<file path="config.mk">
export PLATFORM = ihp-sg13g2
export DESIGN_NAME = spi_target_resp
export DESIGN_NICKNAME = d
export VERILOG_FILES = /design/src/rtl/spi_target_pkg.sv /design/src/rtl/spi_target_shift.sv /design/src/rtl/spi_target_resp.sv
export SDC_FILE = /design/constraint.sdc
export NUM_CORES = 1
export LEC_CHECK = 0
export CAP_MARGIN = 0
export CORE_ASPECT_RATIO = 0.8
export CORE_UTILIZATION = 45
export CTS_BUF_LIST = sg13g2_buf_8
export DETAILED_ROUTE_END_ITERATION = 7
export DONT_BUFFER_PORTS = 1
export PLACE_DENSITY_LB_ADDON = 0.25
export SLEW_MARGIN = 20
export SYNTH_ARGS = -nofsm -noshare
export SYNTH_HDL_FRONTEND = slang
export SYNTH_SLANG_ARGS = --single-unit
</file>
<file path="constraint.sdc">
create_clock -name clk -period 3.33 [get_ports clk]
set_input_delay 0.4995 -clock clk [delete_from_list [all_inputs] [get_ports clk]]
set_output_delay 0.4995 -clock clk [all_outputs]
set_load 0.05 [all_outputs]
</file>
<file path="src/rtl/spi_target_pkg.sv">
// Shared definitions for the SPI target responder: frame lengths, the
// positions of the frame fields and the frame FSM state encoding.
package spi_target_pkg;

   localparam int CFG_LEN     = 64;
   localparam int DAC_LEN     = 32;

   localparam int W_BIT       = 63;
   localparam int ADDR_HI     = 62;
   localparam int ADDR_LO     = 59;
   localparam int PAR_BIT     = 58;
   localparam int DAC_PAR_BIT = 31;

   typedef enum logic [2:0] {
      IDLE   = 3'd0,
      SHIFT  = 3'd1,
      COMMIT = 3'd2,
      WAIT   = 3'd3,
      ABORT  = 3'd4
   } state_e;

   // Status word returned in the first half of every config frame.
   function automatic logic [31:0] status_word(input logic [15:0] frame_cnt,
                                               input logic [7:0]  abort_cnt,
                                               input logic        last_abort);
      return {frame_cnt, abort_cnt, 7'b0, last_abort};
   endfunction

endpackage

</file>
<file path="src/rtl/spi_target_shift.sv">
// Serial front end of the SPI target: counts received bits, collects MOSI
// into a 64-bit shift register (newest bit at [0]) and drives MISO from a
// 32-bit load/shift register (MSB out first). Load wins over shift; clear
// wins over both so MISO rests at 0 outside of frame shifting.
module spi_target_shift (
   input  logic        clk,
   input  logic        rst,
   input  logic        start,
   input  logic        shift_en,
   input  logic        mosi,
   input  logic        load,
   input  logic [31:0] load_word,
   input  logic        out_clr,
   output logic [6:0]  cnt,
   output logic [63:0] in_sr,
   output logic        miso
);

   logic [6:0]  cnt_q, cnt_d;
   logic [63:0] in_sr_q, in_sr_d;
   logic [31:0] out_sr_q, out_sr_d;

   // Next-state of the bit counter and both shift registers.
   always_comb begin
      cnt_d    = cnt_q;
      in_sr_d  = in_sr_q;
      out_sr_d = out_sr_q;
      if (start) begin
         cnt_d = 7'd1;
      end else if (shift_en) begin
         cnt_d = cnt_q + 7'd1;
      end
      if (start || shift_en) begin
         in_sr_d = {in_sr_q[62:0], mosi};
      end
      if (out_clr) begin
         out_sr_d = '0;
      end else if (load) begin
         out_sr_d = load_word;
      end else if (shift_en) begin
         out_sr_d = {out_sr_q[30:0], 1'b0};
      end
   end

   // Counter and MISO register are cleared by reset.
   always_ff @(posedge clk) begin
      if (!rst) begin
         cnt_q    <= '0;
         out_sr_q <= '0;
      end else begin
         cnt_q    <= cnt_d;
         out_sr_q <= out_sr_d;
      end
   end

   // Received bits carry no state of their own; they are not reset.
   always_ff @(posedge clk) begin
      in_sr_q <= in_sr_d;
   end

   assign cnt   = cnt_q;
   assign in_sr = in_sr_q;
   assign miso  = out_sr_q[31];

endmodule

</file>
<file path="src/rtl/spi_target_resp.sv">
// SPI target responder. Decodes 64-bit config frames into a register file
// (status word + pre-write readback returned on MISO) and 32-bit DAC frames
// into a shadow code that DACSYNC commits to dac_code.
// Optional build macro: SPI_PARITY_EN enables even-parity checking of config
// (bit 58) and DAC (bit 31) frames; without it parity_err is tied 0.
module spi_target_resp
   import spi_target_pkg::*;
#(
   parameter int NREG  = 8,
   parameter int DAC_W = 16
) (
   input  logic              clk,
   input  logic              rst,
   input  logic              cs_b,
   input  logic              spi_sel,
   input  logic              mosi,
   input  logic              dacsync,
   output logic              miso,
   output logic [NREG*32-1:0] cfg_flat,
   output logic              cfg_wr,
   output logic [DAC_W-1:0]  dac_code,
   output logic              dac_pend,
   output logic              parity_err
);

   localparam int AW = $clog2(NREG);

   state_e             state_q;
   logic               sel_q, sel_d;
   logic [AW-1:0]      addr_q, addr_d;
   logic               armed_q, armed_d;
   logic [NREG*32-1:0] cfg_q, cfg_d;
   logic               cfg_wr_q, cfg_wr_d;
   logic [15:0]        frame_cnt_q, frame_cnt_d;
   logic [7:0]         abort_cnt_q, abort_cnt_d;
   logic               last_abort_q, last_abort_d;
   logic               par_err_q, par_err_d;
   logic [DAC_W-1:0]   shadow_q, shadow_d;
   logic [DAC_W-1:0]   dac_code_q, dac_code_d;
   logic               dac_pend_q, dac_pend_d;

   logic               start, shift_en, load, out_clr;
   logic [31:0]        load_word, rd_word;
   logic [6:0]         cnt, len_last;
   logic [63:0]        in_sr;
   logic [AW+4:0]      rd_base, wr_base;
   logic               cfg_par_ok, dac_par_ok;

   spi_target_shift u_shift (
      .clk       (clk),
      .rst       (rst),
      .start     (start),
      .shift_en  (shift_en),
      .mosi      (mosi),
      .load      (load),
      .load_word (load_word),
      .out_clr   (out_clr),
      .cnt       (cnt),
      .in_sr     (in_sr),
      .miso      (miso)
   );

`ifdef SPI_PARITY_EN
   assign cfg_par_ok = ~^{in_sr[W_BIT:PAR_BIT], in_sr[31:0]};
   assign dac_par_ok = ~^{in_sr[DAC_PAR_BIT], in_sr[DAC_W-1:0]};
   assign parity_err = par_err_q;
   logic unused_bits;
   assign unused_bits = ^in_sr;
`else
   assign cfg_par_ok = 1'b1;
   assign dac_par_ok = 1'b1;
   assign parity_err = 1'b0;
   logic unused_bits;
   assign unused_bits = ^{in_sr, par_err_q};
`endif

   // Front-end control decode: a frame starts only after cs_b has been seen
   // high since reset, so a select left low across reset is not decoded.
   always_comb begin
      start     = (state_q == IDLE) && !cs_b && armed_q;
      shift_en  = (state_q == SHIFT) && !cs_b;
      len_last  = sel_q ? 7'(DAC_LEN - 1) : 7'(CFG_LEN - 1);
      rd_base   = {addr_q, 5'b0};
      rd_word   = cfg_q[rd_base +: 32];
      load      = start || (shift_en && !sel_q && (cnt == 7'd32));
      out_clr   = !(start || shift_en);
      if (start) begin
         load_word = spi_sel ? 32'(shadow_q)
                             : status_word(frame_cnt_q, abort_cnt_q, last_abort_q);
      end else begin
         load_word = rd_word;
      end
   end

   // Frame FSM: collect LEN bits, apply for one cycle, then wait for deselect.
   always_ff @(posedge clk) begin
      if (!rst) begin
         state_q <= IDLE;
      end else begin
         case (state_q)
            IDLE:    if (start) state_q <= SHIFT;
            SHIFT: begin
               if (cs_b) begin
                  state_q <= ABORT;
               end else if (cnt == len_last) begin
                  state_q <= COMMIT;
               end
            end
            COMMIT:  state_q <= WAIT;
            WAIT:    if (cs_b) state_q <= IDLE;
            ABORT:   state_q <= IDLE;
            default: state_q <= IDLE;
         endcase
      end
   end

   // Frame application, counters and the DAC double buffer.
   always_comb begin
      sel_d        = sel_q;
      addr_d       = addr_q;
      armed_d      = armed_q | cs_b;
      cfg_d        = cfg_q;
      cfg_wr_d     = 1'b0;
      frame_cnt_d  = frame_cnt_q;
      abort_cnt_d  = abort_cnt_q;
      last_abort_d = last_abort_q;
      par_err_d    = 1'b0;
      shadow_d     = shadow_q;
      dac_code_d   = dac_code_q;
      dac_pend_d   = dac_pend_q;
      wr_base      = {in_sr[ADDR_LO +: AW], 5'b0};

      if (start) begin
         sel_d = spi_sel;
      end
      // After five bits the address field sits at in_sr[3:0].
      if (shift_en && !sel_q && (cnt == 7'd5)) begin
         addr_d = in_sr[AW-1:0];
      end

      // Commit strobe moves the old shadow out before a same-cycle reload.
      if (dacsync && dac_pend_q) begin
         dac_code_d = shadow_q;
         dac_pend_d = 1'b0;
      end

      if (state_q == COMMIT) begin
         frame_cnt_d = frame_cnt_q + 16'd1;
         if (sel_q) begin
            if (dac_par_ok) begin
               shadow_d   = in_sr[DAC_W-1:0];
               dac_pend_d = 1'b1;
            end else begin
               par_err_d = 1'b1;
            end
         end else begin
            last_abort_d = 1'b0;
            if (!cfg_par_ok) begin
               par_err_d = 1'b1;
            end else if (in_sr[W_BIT]) begin
               cfg_d[wr_base +: 32] = in_sr[31:0];
               cfg_wr_d             = 1'b1;
            end
         end
      end

      if (state_q == ABORT) begin
         last_abort_d = 1'b1;
         if (abort_cnt_q != 8'hFF) begin
            abort_cnt_d = abort_cnt_q + 8'd1;
         end
      end
   end

   // Architectural state, all cleared by reset.
   always_ff @(posedge clk) begin
      if (!rst) begin
         armed_q      <= 1'b0;
         cfg_q        <= '0;
         cfg_wr_q     <= 1'b0;
         frame_cnt_q  <= '0;
         abort_cnt_q  <= '0;
         last_abort_q <= 1'b0;
         par_err_q    <= 1'b0;
         shadow_q     <= '0;
         dac_code_q   <= '0;
         dac_pend_q   <= 1'b0;
      end else begin
         armed_q      <= armed_d;
         cfg_q        <= cfg_d;
         cfg_wr_q     <= cfg_wr_d;
         frame_cnt_q  <= frame_cnt_d;
         abort_cnt_q  <= abort_cnt_d;
         last_abort_q <= last_abort_d;
         par_err_q    <= par_err_d;
         shadow_q     <= shadow_d;
         dac_code_q   <= dac_code_d;
         dac_pend_q   <= dac_pend_d;
      end
   end

   // Per-frame latches; only meaningful while a frame is in flight.
   always_ff @(posedge clk) begin
      sel_q  <= sel_d;
      addr_q <= addr_d;
   end

   assign cfg_flat = cfg_q;
   assign cfg_wr   = cfg_wr_q;
   assign dac_code = dac_code_q;
   assign dac_pend = dac_pend_q;

endmodule

</file>
==> results of run 1 <==
[kinds of logic (layout without fill, tap and decap cells)]
family,Yosys count,in the layout,synth area share (%)
AOI/OAI and AO/OA,548,548,13.3
xor gates and xnor gates,28,28,1.07
buffers and inverters,259,318,6.52
DFF,426,426,54.7
muxes,217,217,12.4
other,2,427,0.0380
and+or+nand+nor,557,557,12.0
[cells in the final DEF (no fill, tap or decap), types with 2 or more instances in the layout]
cell	synthesis	layout
dfrbpq_1	426	426
tiehi	1	426
nand2_1	263	263
a21oi_1	263	263
o21ai_1	241	241
buf_1	133	239
mux2_1	177	177
and2_1	84	84
nor2_1	75	75
buf_8	15	65
nand3_1	42	42
a22oi_1	41	41
mux4_1	40	40
nand2b_1	32	32
nor3_1	16	16
xnor2_1	15	15
xor2_1	13	13
inv_1	12	12
nand4_1	12	12
nor4_1	5	5
and4_1	4	4
and3_1	4	4
or2_1	4	4
or3_1	3	3
nor3_2	2	2
nor2b_1	2	2
nor4_2	2	2
nand2_2	2	2
a221oi_1	2	2
[power by group through the flow]
stage / clock network [mW] / logic [mW] / registers, mW
6_report: 2.75 / 0.377 / 7.13
5_1_grt: 2.95 / 0.416 / 7.14
4_1_cts: 2.76 / 0.364 / 7.14
3_5_place_dp: 0 / 0.363 / 7.21
3_3_place_gp: 0 / 0.358 / 7.21
2_1_floorplan: 0 / 0.304 / 7.11
[routing by layer]
metal   part of all wire [%]  up-vias
Metal2                    48     7595
Metal4                   2.5        2
Metal5                0.0011        -
Metal1                     -     7946
Metal3                    50      343
[state kept, by name, summed over array words and instances, names as in the netlist, 7 cells and up]
signal / flops
dac_code: 16
u_shift.cnt: 7
u_shift.in_sr: 64
frame_cnt_q: 16
cfg_flat: 256
abort_cnt_q: 8
u_shift.out_sr_q: 32
shadow_q: 16
[critical path, cell delays in order (launching register included)]
cell and delay, ps:
dfrbpq_1 230, nor2_2 90, nand4_1 340, buf_1 270, nor2_1 410, buf_1 290, buf_1 190, nand2_1 80
a21oi_1 80
[area by class of cell]
| cell class | instances | area, µm² | share of cell area [%] |
|---|---|---|---|
| multi-input cells | 1350 | 14800 | 35.1 |
| clock buffers | 65 | 1530 | 3.64 |
| flip-flops and latches | 426 | 20900 | 49.6 |
| clock inverters | 1 | 18.1 | 0.0431 |
| repair buffers | 240 | 1740 | 4.14 |
| tie cells | 427 | 3100 | 7.36 |
| inverters | 12 | 65.3 | 0.155 |
[worst max path at each step]
stage	from	endpoint	slack, ps	cells past startpoint
after floorplan	cs_b	addr_q[2]	1840	8
after global placement	state_q[2]	cfg_flat[195]	1210	8
after detailed placement	state_q[2]	cfg_flat[201]	1180	8
after CTS	state_q[2]	cfg_flat[201]	1190	8
after global routing	state_q[2]	cfg_flat[195]	1010	8
final	state_q[2]	cfg_flat[195]	1210	8
==> results.md, run 1 <==
- Fillers: ~4800
- Clk_skew: 9.65 ps
- Leakage power: between 2000 and 3000 nW
- Core ar.: ~84000 µm²
- Pins over their fanout limit: 0
- Slew Viols, Final: 0
- GRT Metal2 Usage: between 20% and 30%
- Hold buffer count at cts: 0
- Hold depth: 1
- Critical Path End Type: flip-flop
- Top-count cell post-synth: dfrbpq_1
- Yosys warning count: 1
- GR Util All Layers: 11.3%
- Crit path time final: about 2100 ps
- Reg2Reg Depth: 8
- Ant diodes: 0
- N_taps: 0
- Routed wl Metal3: 46.8 mm
- Largest net degree at the start of global routing: 76
- Metal2 wire length: 45.0 mm
- Power share of the combinational group: between 3 and 4%
- Clock insertion delay at the later pin of the skew report: 330 ps
- Synth area leaders: dfrbpq_1 (55%), mux2_1 (8.4%), a21oi_1 (6.3%), o21ai_1 (5.7%), nand2_1 (5.0%)
- Clock root cell: buf_8
- Total of max-cap violations: 0
- RSZ-0062 raised after global routing: no
- Crit path kind: flip-flop to flip-flop
- CTS Sinks: 426
- Post-synthesis cell area: between 30000 and 40000 µm²
- Metal4 usage: less than 1%
- Antenna-violating nets left: 0
- Global-route wire length before repair: between 100 and 150 mm
- Worst reg2reg startpoint: state_q[2]
- H-Tree Depth: 3
- Gate Count Post-Synth: 2037
- R2R Setup Slk: approximately 1200 ps
- Share of layout cells above drive strength 1: about 3%
- Setup_tns: 0 ps
- CTS max path bufs: 3
- IO Port Bufs: 0
- Outcome: finished, final reports clean
- Post-route DRC: 0
- Metal4 WL: ~2.3 mm
- Non-Filler Instances: roughly 2500
- Site Rows: around 70
- CP Launch Type: flip-flop
- Seq pwr share: 69.5%
- Worst-path fanout max: 8
- DP HPWL: around 74 mm
- Starting DRT DRC Count: 1024
- Synth top cells by count: dfrbpq_1 (426), a21oi_1 (263), nand2_1 (263)
- Min Hold Slack: 270 ps
- Vias: between 15000 and 20000
- Area Overhead vs Synth: 10.4%
- Final core area utilization: roughly half
- Internal: about 8.6 mW
- Vias in the first global route: 16300
- VDD IR max: approximately 0.0073 V
- Count of final hold-check violations: 0
- Initial Util: between 40% and 50%
- Vias per std cell: ~6.3
- P_sw: 1.69 mW
- Dpl cells: roughly 2500
- Library cells used by synthesis: 38
- Largest area contributor in the netlist: dfrbpq_1
- Hold Startpoint: rst
- Final net count: around 2500
- DRT Pass-1 Iters: 5
- Post-DP Area: a little over 40000 µm²
- Mean Syn Cell Area: ~19 µm²
- Num ports: between 200 and 300
- RR Endpoint: cfg_flat[195]
- Metal3 usage in global routing: roughly 20%
- Crit share post-route: a little under two thirds
- Crit path DAT: about 2300 ps
- Pre-CTS setup slack: ~1200 ps
- TritonCTS clock tree: built
- Min-delay worst type: primary input to flip-flop
- Top Usage Layer GRT: Metal2
- Postcts setup bufs: 0
- Initial antenna violation count: 0
- Slew @ Worst Pin: about 730 ps
- Fmax: about 470 MHz
- Total power draw: approximately 10 mW
- Top-area cell type share of the netlist area: approximately 55%
- Sequential area share after synthesis: roughly 55%
- Gpl congestion: 0.551
- Die H: a little under 300 µm
- Clock slew at reported path FFs: about 40 ps
- Power density over cell area: roughly 240 nW/µm²
- Grt ovf: 0
- Clock buffer count from CTS: 63
- Design Area, Final: roughly 42000 µm²
- Total die area: 107000 µm²
- Headroom to the max-slew limit: a little under three quarters
- Post-synthesis register bit count: around 430
- Clk pwr share: 26.8%
- Final wirelength: about 94 mm
- Wire per inst: roughly 37 µm
- Ys flop type: dfrbpq_1
- PostCTS Resize Cnt: 0
- Endpoint, Worst Hold: cfg_flat[7]
- # setup viols final: 0
- Switch share: roughly 16%
- Final WS setup: between 1000 and 1500 ps
- Worst endpoint required time: 3530 ps
- Die X: 361 µm
No activity file was read; power rests on OpenSTA's default activity.
==> run 2, diff against run 1 <==
--- a/config.mk
+++ b/config.mk
@@ -5,6 +5,7 @@
 export SDC_FILE = /design/constraint.sdc
 export NUM_CORES = 1
 export LEC_CHECK = 0
+export ABC_AREA = 1
 export CAP_MARGIN = 0
 export CORE_ASPECT_RATIO = 0.8
 export CORE_UTILIZATION = 45
==> constraint.sdc (replaced) <==
create_clock -name clk -period 2.15 [get_ports clk]
set_input_delay 0.3225 -clock clk [delete_from_list [all_inputs] [get_ports clk]]
set_output_delay 0.3225 -clock clk [all_outputs]
set_load 0.05 [all_outputs]
==> run 2 against run 1 <==
Compared with the run above: sequential share of layout area increased by 1.8 points; first-iteration DRC count increased by 2.3%; total power increased by 66%; critical path type unchanged; largest cell class unchanged.
==> results.md, run 2 <==
- GR Util All Layers: 11.3% (about the same)
- Commonest cells after routing, fill and taps aside: o21ai_1 (484), a21oi_1 (468), dfrbpq_1 (426), tiehi (426), inv_1 (284) (was dfrbpq_1 (426), tiehi (426), nand2_1 (263), a21oi_1 (263), o21ai_1 (241))
- Largest area contributor in the netlist: dfrbpq_1 (unchanged)
- Ant diodes: 0 (unchanged)
- Grt ovf: 0 (unchanged)
- Crit path DAT: 2100 ps (was 2320 ps)
- Vias per std cell: 6.09 (was 6.30)
- PostCTS Resize Cnt: 0 (unchanged)
- Wire per inst: 32.7 µm (was 37.3 µm)
- DRT Pass-1 Iters: 5 (unchanged)
- Top-area cell type share of the netlist area: 58.2% (was 54.7%)
- CTS Sinks: 426 (unchanged)
- Hold Startpoint: mosi (was rst)
- Vias in the first global route: 16200 (was 16300)
- Synth top cells by count: o21ai_1 (484), a21oi_1 (468), dfrbpq_1 (426) (was dfrbpq_1 (426), a21oi_1 (263), nand2_1 (263))
- Total of max-cap violations: 0 (unchanged)
- Fillers: 4431 (was 4777)
- Fmax: 525 MHz (was 471 MHz)
- Global-route wire length before repair: 129 mm (was 136 mm)
- Yosys warning count: 1 (unchanged)
- Die H: 287 µm (was 295 µm)
- Power density over cell area: 418 nW/µm² (was 244 nW/µm²)
- Routed wl Metal3: 42.0 mm (was 46.8 mm)
- Setup_tns: 0 ps (unchanged)
- Slew Viols, Final: 0 (unchanged)
- CTS max path bufs: 3 (unchanged)
- Site Rows: 66 (was 68)
- Area Overhead vs Synth: 13.3% (was 10.4%)
- Outcome: finished, final reports clean (unchanged)
- Worst-path cell chain: nor2_2 > nand2_2 > inv_1 > nand2_1 > nor2_1 > nand2_1 > nor2b_1 > buf_2 > buf_1 > buf_1 > o21ai_1 > a21oi_1 (was nor2_2 > nand4_1 > buf_1 > nor2_1 > buf_1 > buf_1 > nand2_1 > a21oi_1)
- Num ports: 282 (unchanged)
- VDD IR max: 0.00672 V (was 0.00730 V)
- Leakage power: 2530 nW (was 2740 nW)
- Post-synthesis register bit count: 426 (unchanged)
- Clock root cell: buf_8 (unchanged)
- Headroom to the max-slew limit: 71.0% (was 70.9%)
- Hold buffer count at cts: 0 (unchanged)
- Slew @ Worst Pin: 728 ps (was 729 ps)
- Synth area leaders: dfrbpq_1 (58%), o21ai_1 (12%), a21oi_1 (12%), inv_1 (4.3%), buf_1 (4.0%) (was dfrbpq_1 (55%), mux2_1 (8.4%), a21oi_1 (6.3%), o21ai_1 (5.7%), nand2_1 (5.0%))
- Worst-path fanout max: 8 (unchanged)
- # setup viols final: 0 (unchanged)
- Postcts setup bufs: 0 (unchanged)
- Starting DRT DRC Count: 1048 (was 1024)
- Slowest cell delay on critical path: 270 ps (was 410 ps)
- Design Area, Final: 40600 µm² (was 42100 µm²)
- Worst endpoint required time: 2340 ps (was 3530 ps)
- Gate Count Post-Synth: 2231 (was 2037)
- Vias: 16600 (was 15900)
- Min-delay worst type: primary input to flip-flop (unchanged)
- TritonCTS clock tree: built (unchanged)
- Crit path time final: 1900 ps (was 2120 ps)
- Post-DP Area: 39100 µm² (was 40600 µm²)
- Antenna-violating nets left: 0 (unchanged)
- Share of layout cells above drive strength 1: 3.96% (was 3.01%)
- Gpl congestion: 0.543 (was 0.551)
- Initial antenna violation count: 1 (was 0)
- Final net count: 2733 (was 2526)
- Clock slew at reported path FFs: 30 ps (was 40 ps)
- RSZ-0062 raised after global routing: no (unchanged)
- Metal4 WL: 2.74 mm (was 2.34 mm)
- DP HPWL: 69.5 mm (was 73.7 mm)
- Largest net degree at the start of global routing: 295 (was 76)
- Initial Util: 45.6% (was 45.7%)
- Critical Path End Type: flip-flop (unchanged)
- Post-route DRC: 0 (unchanged)
- Top-count cell post-synth: o21ai_1 (was dfrbpq_1)
- H-Tree Depth: 3 (unchanged)
- CP Launch Type: flip-flop (unchanged)
- Metal2 wire length: 44.4 mm (was 45.0 mm)
- Crit share post-route: 88.5% (was 63.7%)
- Final wirelength: 89.2 mm (was 94.2 mm)
- Library cells used by synthesis: 31 (was 38)
- Total die area: 101000 µm² (was 107000 µm²)
- Crit path kind: flip-flop to flip-flop (unchanged)
- CP max stage cell: nor2b_1 (was nor2_1)
- Die X: 351 µm (was 361 µm)
- Clock insertion delay at the later pin of the skew report: 320 ps (was 330 ps)
- Count of final hold-check violations: 0 (unchanged)
- Clk_skew: 11.8 ps (was 9.65 ps)
- Clock buffer count from CTS: 63 (unchanged)
- IO Port Bufs: 0 (unchanged)
- Ys flop type: dfrbpq_1 (unchanged)
- Max FFs per register: 256 (unchanged)
- Worst Setup SP: state_q[2] (unchanged)
- N_taps: 0 (unchanged)
- Post-synthesis cell area: 35800 µm² (was 38200 µm²)
- Worst reg2reg startpoint: state_q[2] (unchanged)
- Core ar.: 78600 µm² (was 83500 µm²)
- Sequential area share after synthesis: 58.2% (was 54.7%)
- Pins over their fanout limit: 0 (unchanged)
- Commonest non-fill, non-tap cell in the layout: o21ai_1
- Mean Syn Cell Area: 16.1 µm² (was 18.7 µm²)
[run 2: cell families (layout without fill, tap and decap cells)]
| family | Yosys count | after routing | synth area share, % |
|---|---|---|---|
| AOI/OAI and AO/OA | 995 | 995 | 25.6 |
| other | 2 | 427 | 0.0405 |
| DFF | 426 | 426 | 58.2 |
| xor gates and xnor gates | 3 | 3 | 0.121 |
| buffers and inverters | 504 | 577 | 8.91 |
| muxes | 1 | 1 | 0.0506 |
| and+or+nand+nor | 300 | 300 | 7.05 |
[run 2: area by class of cell]
cell class / count / area, µm² / share of cell area, %
repair buffers: 227 / 1780 / 4.39
clock buffers: 65 / 1530 / 3.78
multi-input cells: 1299 / 11800 / 29.0
clock inverters: 2 / 16.3 / 0.0402
flip-flops and latches: 426 / 20900 / 51.4
inverters: 283 / 1540 / 3.79
tie cells: 427 / 3100 / 7.63
[run 2: final timing paths]
| check | slack (ps) | endpoint | cells past startpoint |
|---|---|---|---|
| worst max register to register | 250 | cfg_flat[23] | 12 |
| worst min register to register | 290 | u_shift.in_sr[57] | 2 |
| worst max-delay path | 250 | cfg_flat[23] | 12 |
| worst min-delay path | 100 | u_shift.in_sr[0] | 2 |
[run 2: where the power goes]
group,internal (mW),total (mW),switching (mW)
Clock,2.23,4.21,1.98
Combinational,0.246,0.850,0.604
Sequential,11.4,11.9,0.493
[run 2: layer usage]
layer	GRT usage, %	vias up	part of all wire (%)
Metal1	-	8452	-
Metal2	26.4	7787	50
Metal3	19.3	385	47
Metal4	0.199	3	3.1
Metal5	0	-	0.020
[run 2: critical path, delay by kind of cell (launching register included)]
family | cells | cell delay (ps)
simple gates | 6 | 740
compound gates | 2 | 150
flops | 1 | 210
buf+inv | 4 | 680
[run 2: metrics by stage]
stage	hold slack [ps]	std cells	utilization, %	power (mW)	setup slack, ps
detailed placement	280	2662	49.7	12.9	271
CTS	66.6	2729	51.7	17.0	252
floorplan	268	2656	-	12.5	746
global route	56.3	2729	51.7	17.5	52.6
finish	104	2729	51.7	17.0	246
global placement	274	2662	49.7	12.8	312
==> run 3, diff against run 2 <==
==> constraint.sdc (replaced) <==
create_clock -name clk -period 1.65 [get_ports clk]
set_input_delay 0.2475 -clock clk [delete_from_list [all_inputs] [get_ports clk]]
set_output_delay 0.2475 -clock clk [all_outputs]
set_load 0.05 [all_outputs]
==> run 3 against run 2 <==
Compared with the run above: worst hold slack worse by 62 ps; final cell count rose by 1.9%; critical path depth stayed put.
==> results.md, run 3 (same netlist as run 2, synthesis figures left out) <==
- Core ar.: 78600 µm² (unchanged)
- Clock insertion delay at the later pin of the skew report: 320 ps (about the same)
- Crit share post-route: 94.5% (was 88.5%)
- Site Rows: 66 (unchanged)
- GR Util All Layers: 11.4% (was 11.3%)
- Ant diodes: 0 (unchanged)
- Setup_tns: 0 ps (unchanged)
- IO Port Bufs: 0 (unchanged)
- Final net count: 2787 (was 2733)
- Fmax: 642 MHz (was 525 MHz)
- Worst endpoint required time: 1840 ps (was 2340 ps)
- Clock root cell: buf_8 (unchanged)
- Global-route wire length before repair: 131 mm (was 129 mm)
- Initial antenna violation count: 1 (unchanged)
- RR Endpoint: cfg_flat[109] (was cfg_flat[23])
- Slew @ Worst Pin: 415 ps (was 728 ps)
- Vias: 17100 (was 16600)
- Total of max-cap violations: 0 (unchanged)
- Grt ovf: 0 (unchanged)
- Crit path time final: 1560 ps (was 1900 ps)
- Headroom to the max-slew limit: 83.5% (was 71.0%)
- Vias per std cell: 6.15 (was 6.09)
- RSZ-0062 raised after global routing: yes (was no)
- Top sig layer: Metal5 (unchanged)
- Clock buffer count from CTS: 63 (unchanged)
- Critical Path End Type: flip-flop (unchanged)
- CTS Sinks: 426 (unchanged)
- Vias in the first global route: 16400 (was 16200)
- VDD IR max: 0.0236 V (was 0.00672 V)
- Fillers: 4476 (was 4431)
- Endpoint, Worst Hold: cfg_flat[174] (was u_shift.in_sr[0])
- Num ports: 282 (unchanged)
- Area Overhead vs Synth: 15.3% (was 13.3%)
- Slew Viols, Final: 0 (unchanged)
- Reg2Reg Depth: 12 (unchanged)
- Power density over cell area: 537 nW/µm² (was 418 nW/µm²)
- Starting DRT DRC Count: 1259 (was 1048)
- Pins over their fanout limit: 0 (unchanged)
- # setup viols final: 0 (unchanged)
- Metal4 WL: 3.11 mm (was 2.74 mm)
- TritonCTS clock tree: built (unchanged)
- Share of layout cells above drive strength 1: 6.47% (was 3.96%)
- Routed wl Metal3: 42.3 mm (was 42.0 mm)
- R2R Setup Slk: 90 ps (was 250 ps)
- N_taps: 0 (unchanged)
- Die H: 287 µm (unchanged)
- Metal2 wire length: 44.8 mm (was 44.4 mm)
- Crit path kind: flip-flop to flip-flop (unchanged)
- Clock slew at reported path FFs: 30 ps (about the same)
- Wire per inst: 32.4 µm (was 32.7 µm)
- Post-route DRC: 0 (unchanged)
- Worst reg2reg startpoint: state_q[2] (unchanged)
- Min Hold Slack: 41.6 ps (was 104 ps)
- DP HPWL: 70.0 mm (was 69.5 mm)
- Gpl congestion: 0.542 (was 0.543)
- Leakage power: 2490 nW (was 2530 nW)
- Antenna-violating nets left: 0 (unchanged)
- DRT Pass-1 Iters: 5 (unchanged)
- Clk_skew: 6.73 ps (was 11.8 ps)
- Outcome: finished, final reports clean (unchanged)
- H-Tree Depth: 3 (unchanged)
- Total die area: 101000 µm² (unchanged)
- Total power draw: 22.2 mW (was 17.0 mW)
- Crit path DAT: 1750 ps (was 2100 ps)
- Min-delay worst type: primary input to flip-flop (unchanged)
- CP Launch Type: flip-flop (unchanged)
- Max FFs per register: 256 (unchanged)
- Hold depth: 2 (unchanged)
- Initial Util: 45.6% (unchanged)
- Die X: 351 µm (unchanged)
- Largest net degree at the start of global routing: 295 (unchanged)
- Count of final hold-check violations: 0 (unchanged)
- Commonest non-fill, non-tap cell in the layout: o21ai_1 (unchanged)
- Commonest cells after routing, fill and taps aside: o21ai_1 (484), a21oi_1 (468), dfrbpq_1 (426), tiehi (426), inv_1 (282) (was o21ai_1 (484), a21oi_1 (468), dfrbpq_1 (426), tiehi (426), inv_1 (284))
- Final wirelength: 90.2 mm (was 89.2 mm)
- Hold Startpoint: rst (was mosi)
- CTS max path bufs: 3 (unchanged)
- Worst-path fanout max: 8 (unchanged)
[run 3: worst max-delay path: stages (launching register included)]
cell      delay [ps]
dfrbpq_1         210
nor2_2            80
nand2_2           80
inv_1             60
nand2_1           90
nor2_1            90
nand2_1          140
nor2_2           160
buf_2            120
buf_8             80
buf_2            140
o21ai_1           80
a21oi_1           90
[run 3: worst max path at each step]
stage | startpoint | to | slack (ps) | cells after the start
floorplan | state_q[2] | frame_cnt_q[15] | 300 | 10
global placement | state_q[2] | cfg_flat[96] | 60 | 11
detailed placement | state_q[1] | u_shift.in_sr[26] | -80 | 11
global route | state_q[0] | cfg_flat[117] | -30 | 12
finish | state_q[2] | cfg_flat[109] | 90 | 12
CTS | state_q[1] | u_shift.in_sr[26] | 0.09 | 11
[run 3: repair_timing]
item	in CTS	in global routing
setup endpoints to repair	20	215
cloned	0	0
gates resized for setup	3	36
setup buffers	0	11
endpoints found under the hold margin	0	1
pin swaps	0	4
hold buffers	0	1
[run 3: layout make-up]
type | instances | area [µm²] | share of cell area (%)
timing repair buffer | 281 | 2450 | 5.94
clock inverter | 1 | 18.1 | 0.0439
multi-input combinational | 1299 | 11800 | 28.6
tie | 427 | 3100 | 7.50
inverter | 283 | 1540 | 3.73
clock buffer | 65 | 1530 | 3.71
sequential | 426 | 20900 | 50.5
[run 3: per-layer routing]
| layer | vias to the layer above | GRT usage [%] |
|---|---|---|
| Metal1 | 8562 | - |
| Metal2 | 8090 | 26.7 |
| Metal3 | 464 | 19.2 |
| Metal4 | 5 | 0.343 |
| Metal5 | - | 0 |
[run 3: stage by stage]
| stage | worst slack (ps) | instance area [µm²] | cells | util [%] |
|---|---|---|---|---|
| after CTS | 0.0875 | 41100 | 2770 | 52.3 |
| after global placement | 61.9 | 39600 | 2703 | 50.3 |
| after global routing | -33.0 | 41300 | 2782 | 52.6 |
| after detailed placement | -83.0 | 39600 | 2704 | 50.4 |
| final | 91.4 | 41300 | 2782 | 52.6 |
| after floorplan | 296 | 38900 | 2656 | - |
[run 3: power by group]
group | switching, mW | total [mW] | internal, mW
Combinational | 0.803 | 1.15 | 0.350
Clock | 2.59 | 5.50 | 2.91
Sequential | 0.636 | 15.5 | 14.9
Total | 4.02 | 22.2 | 18.2
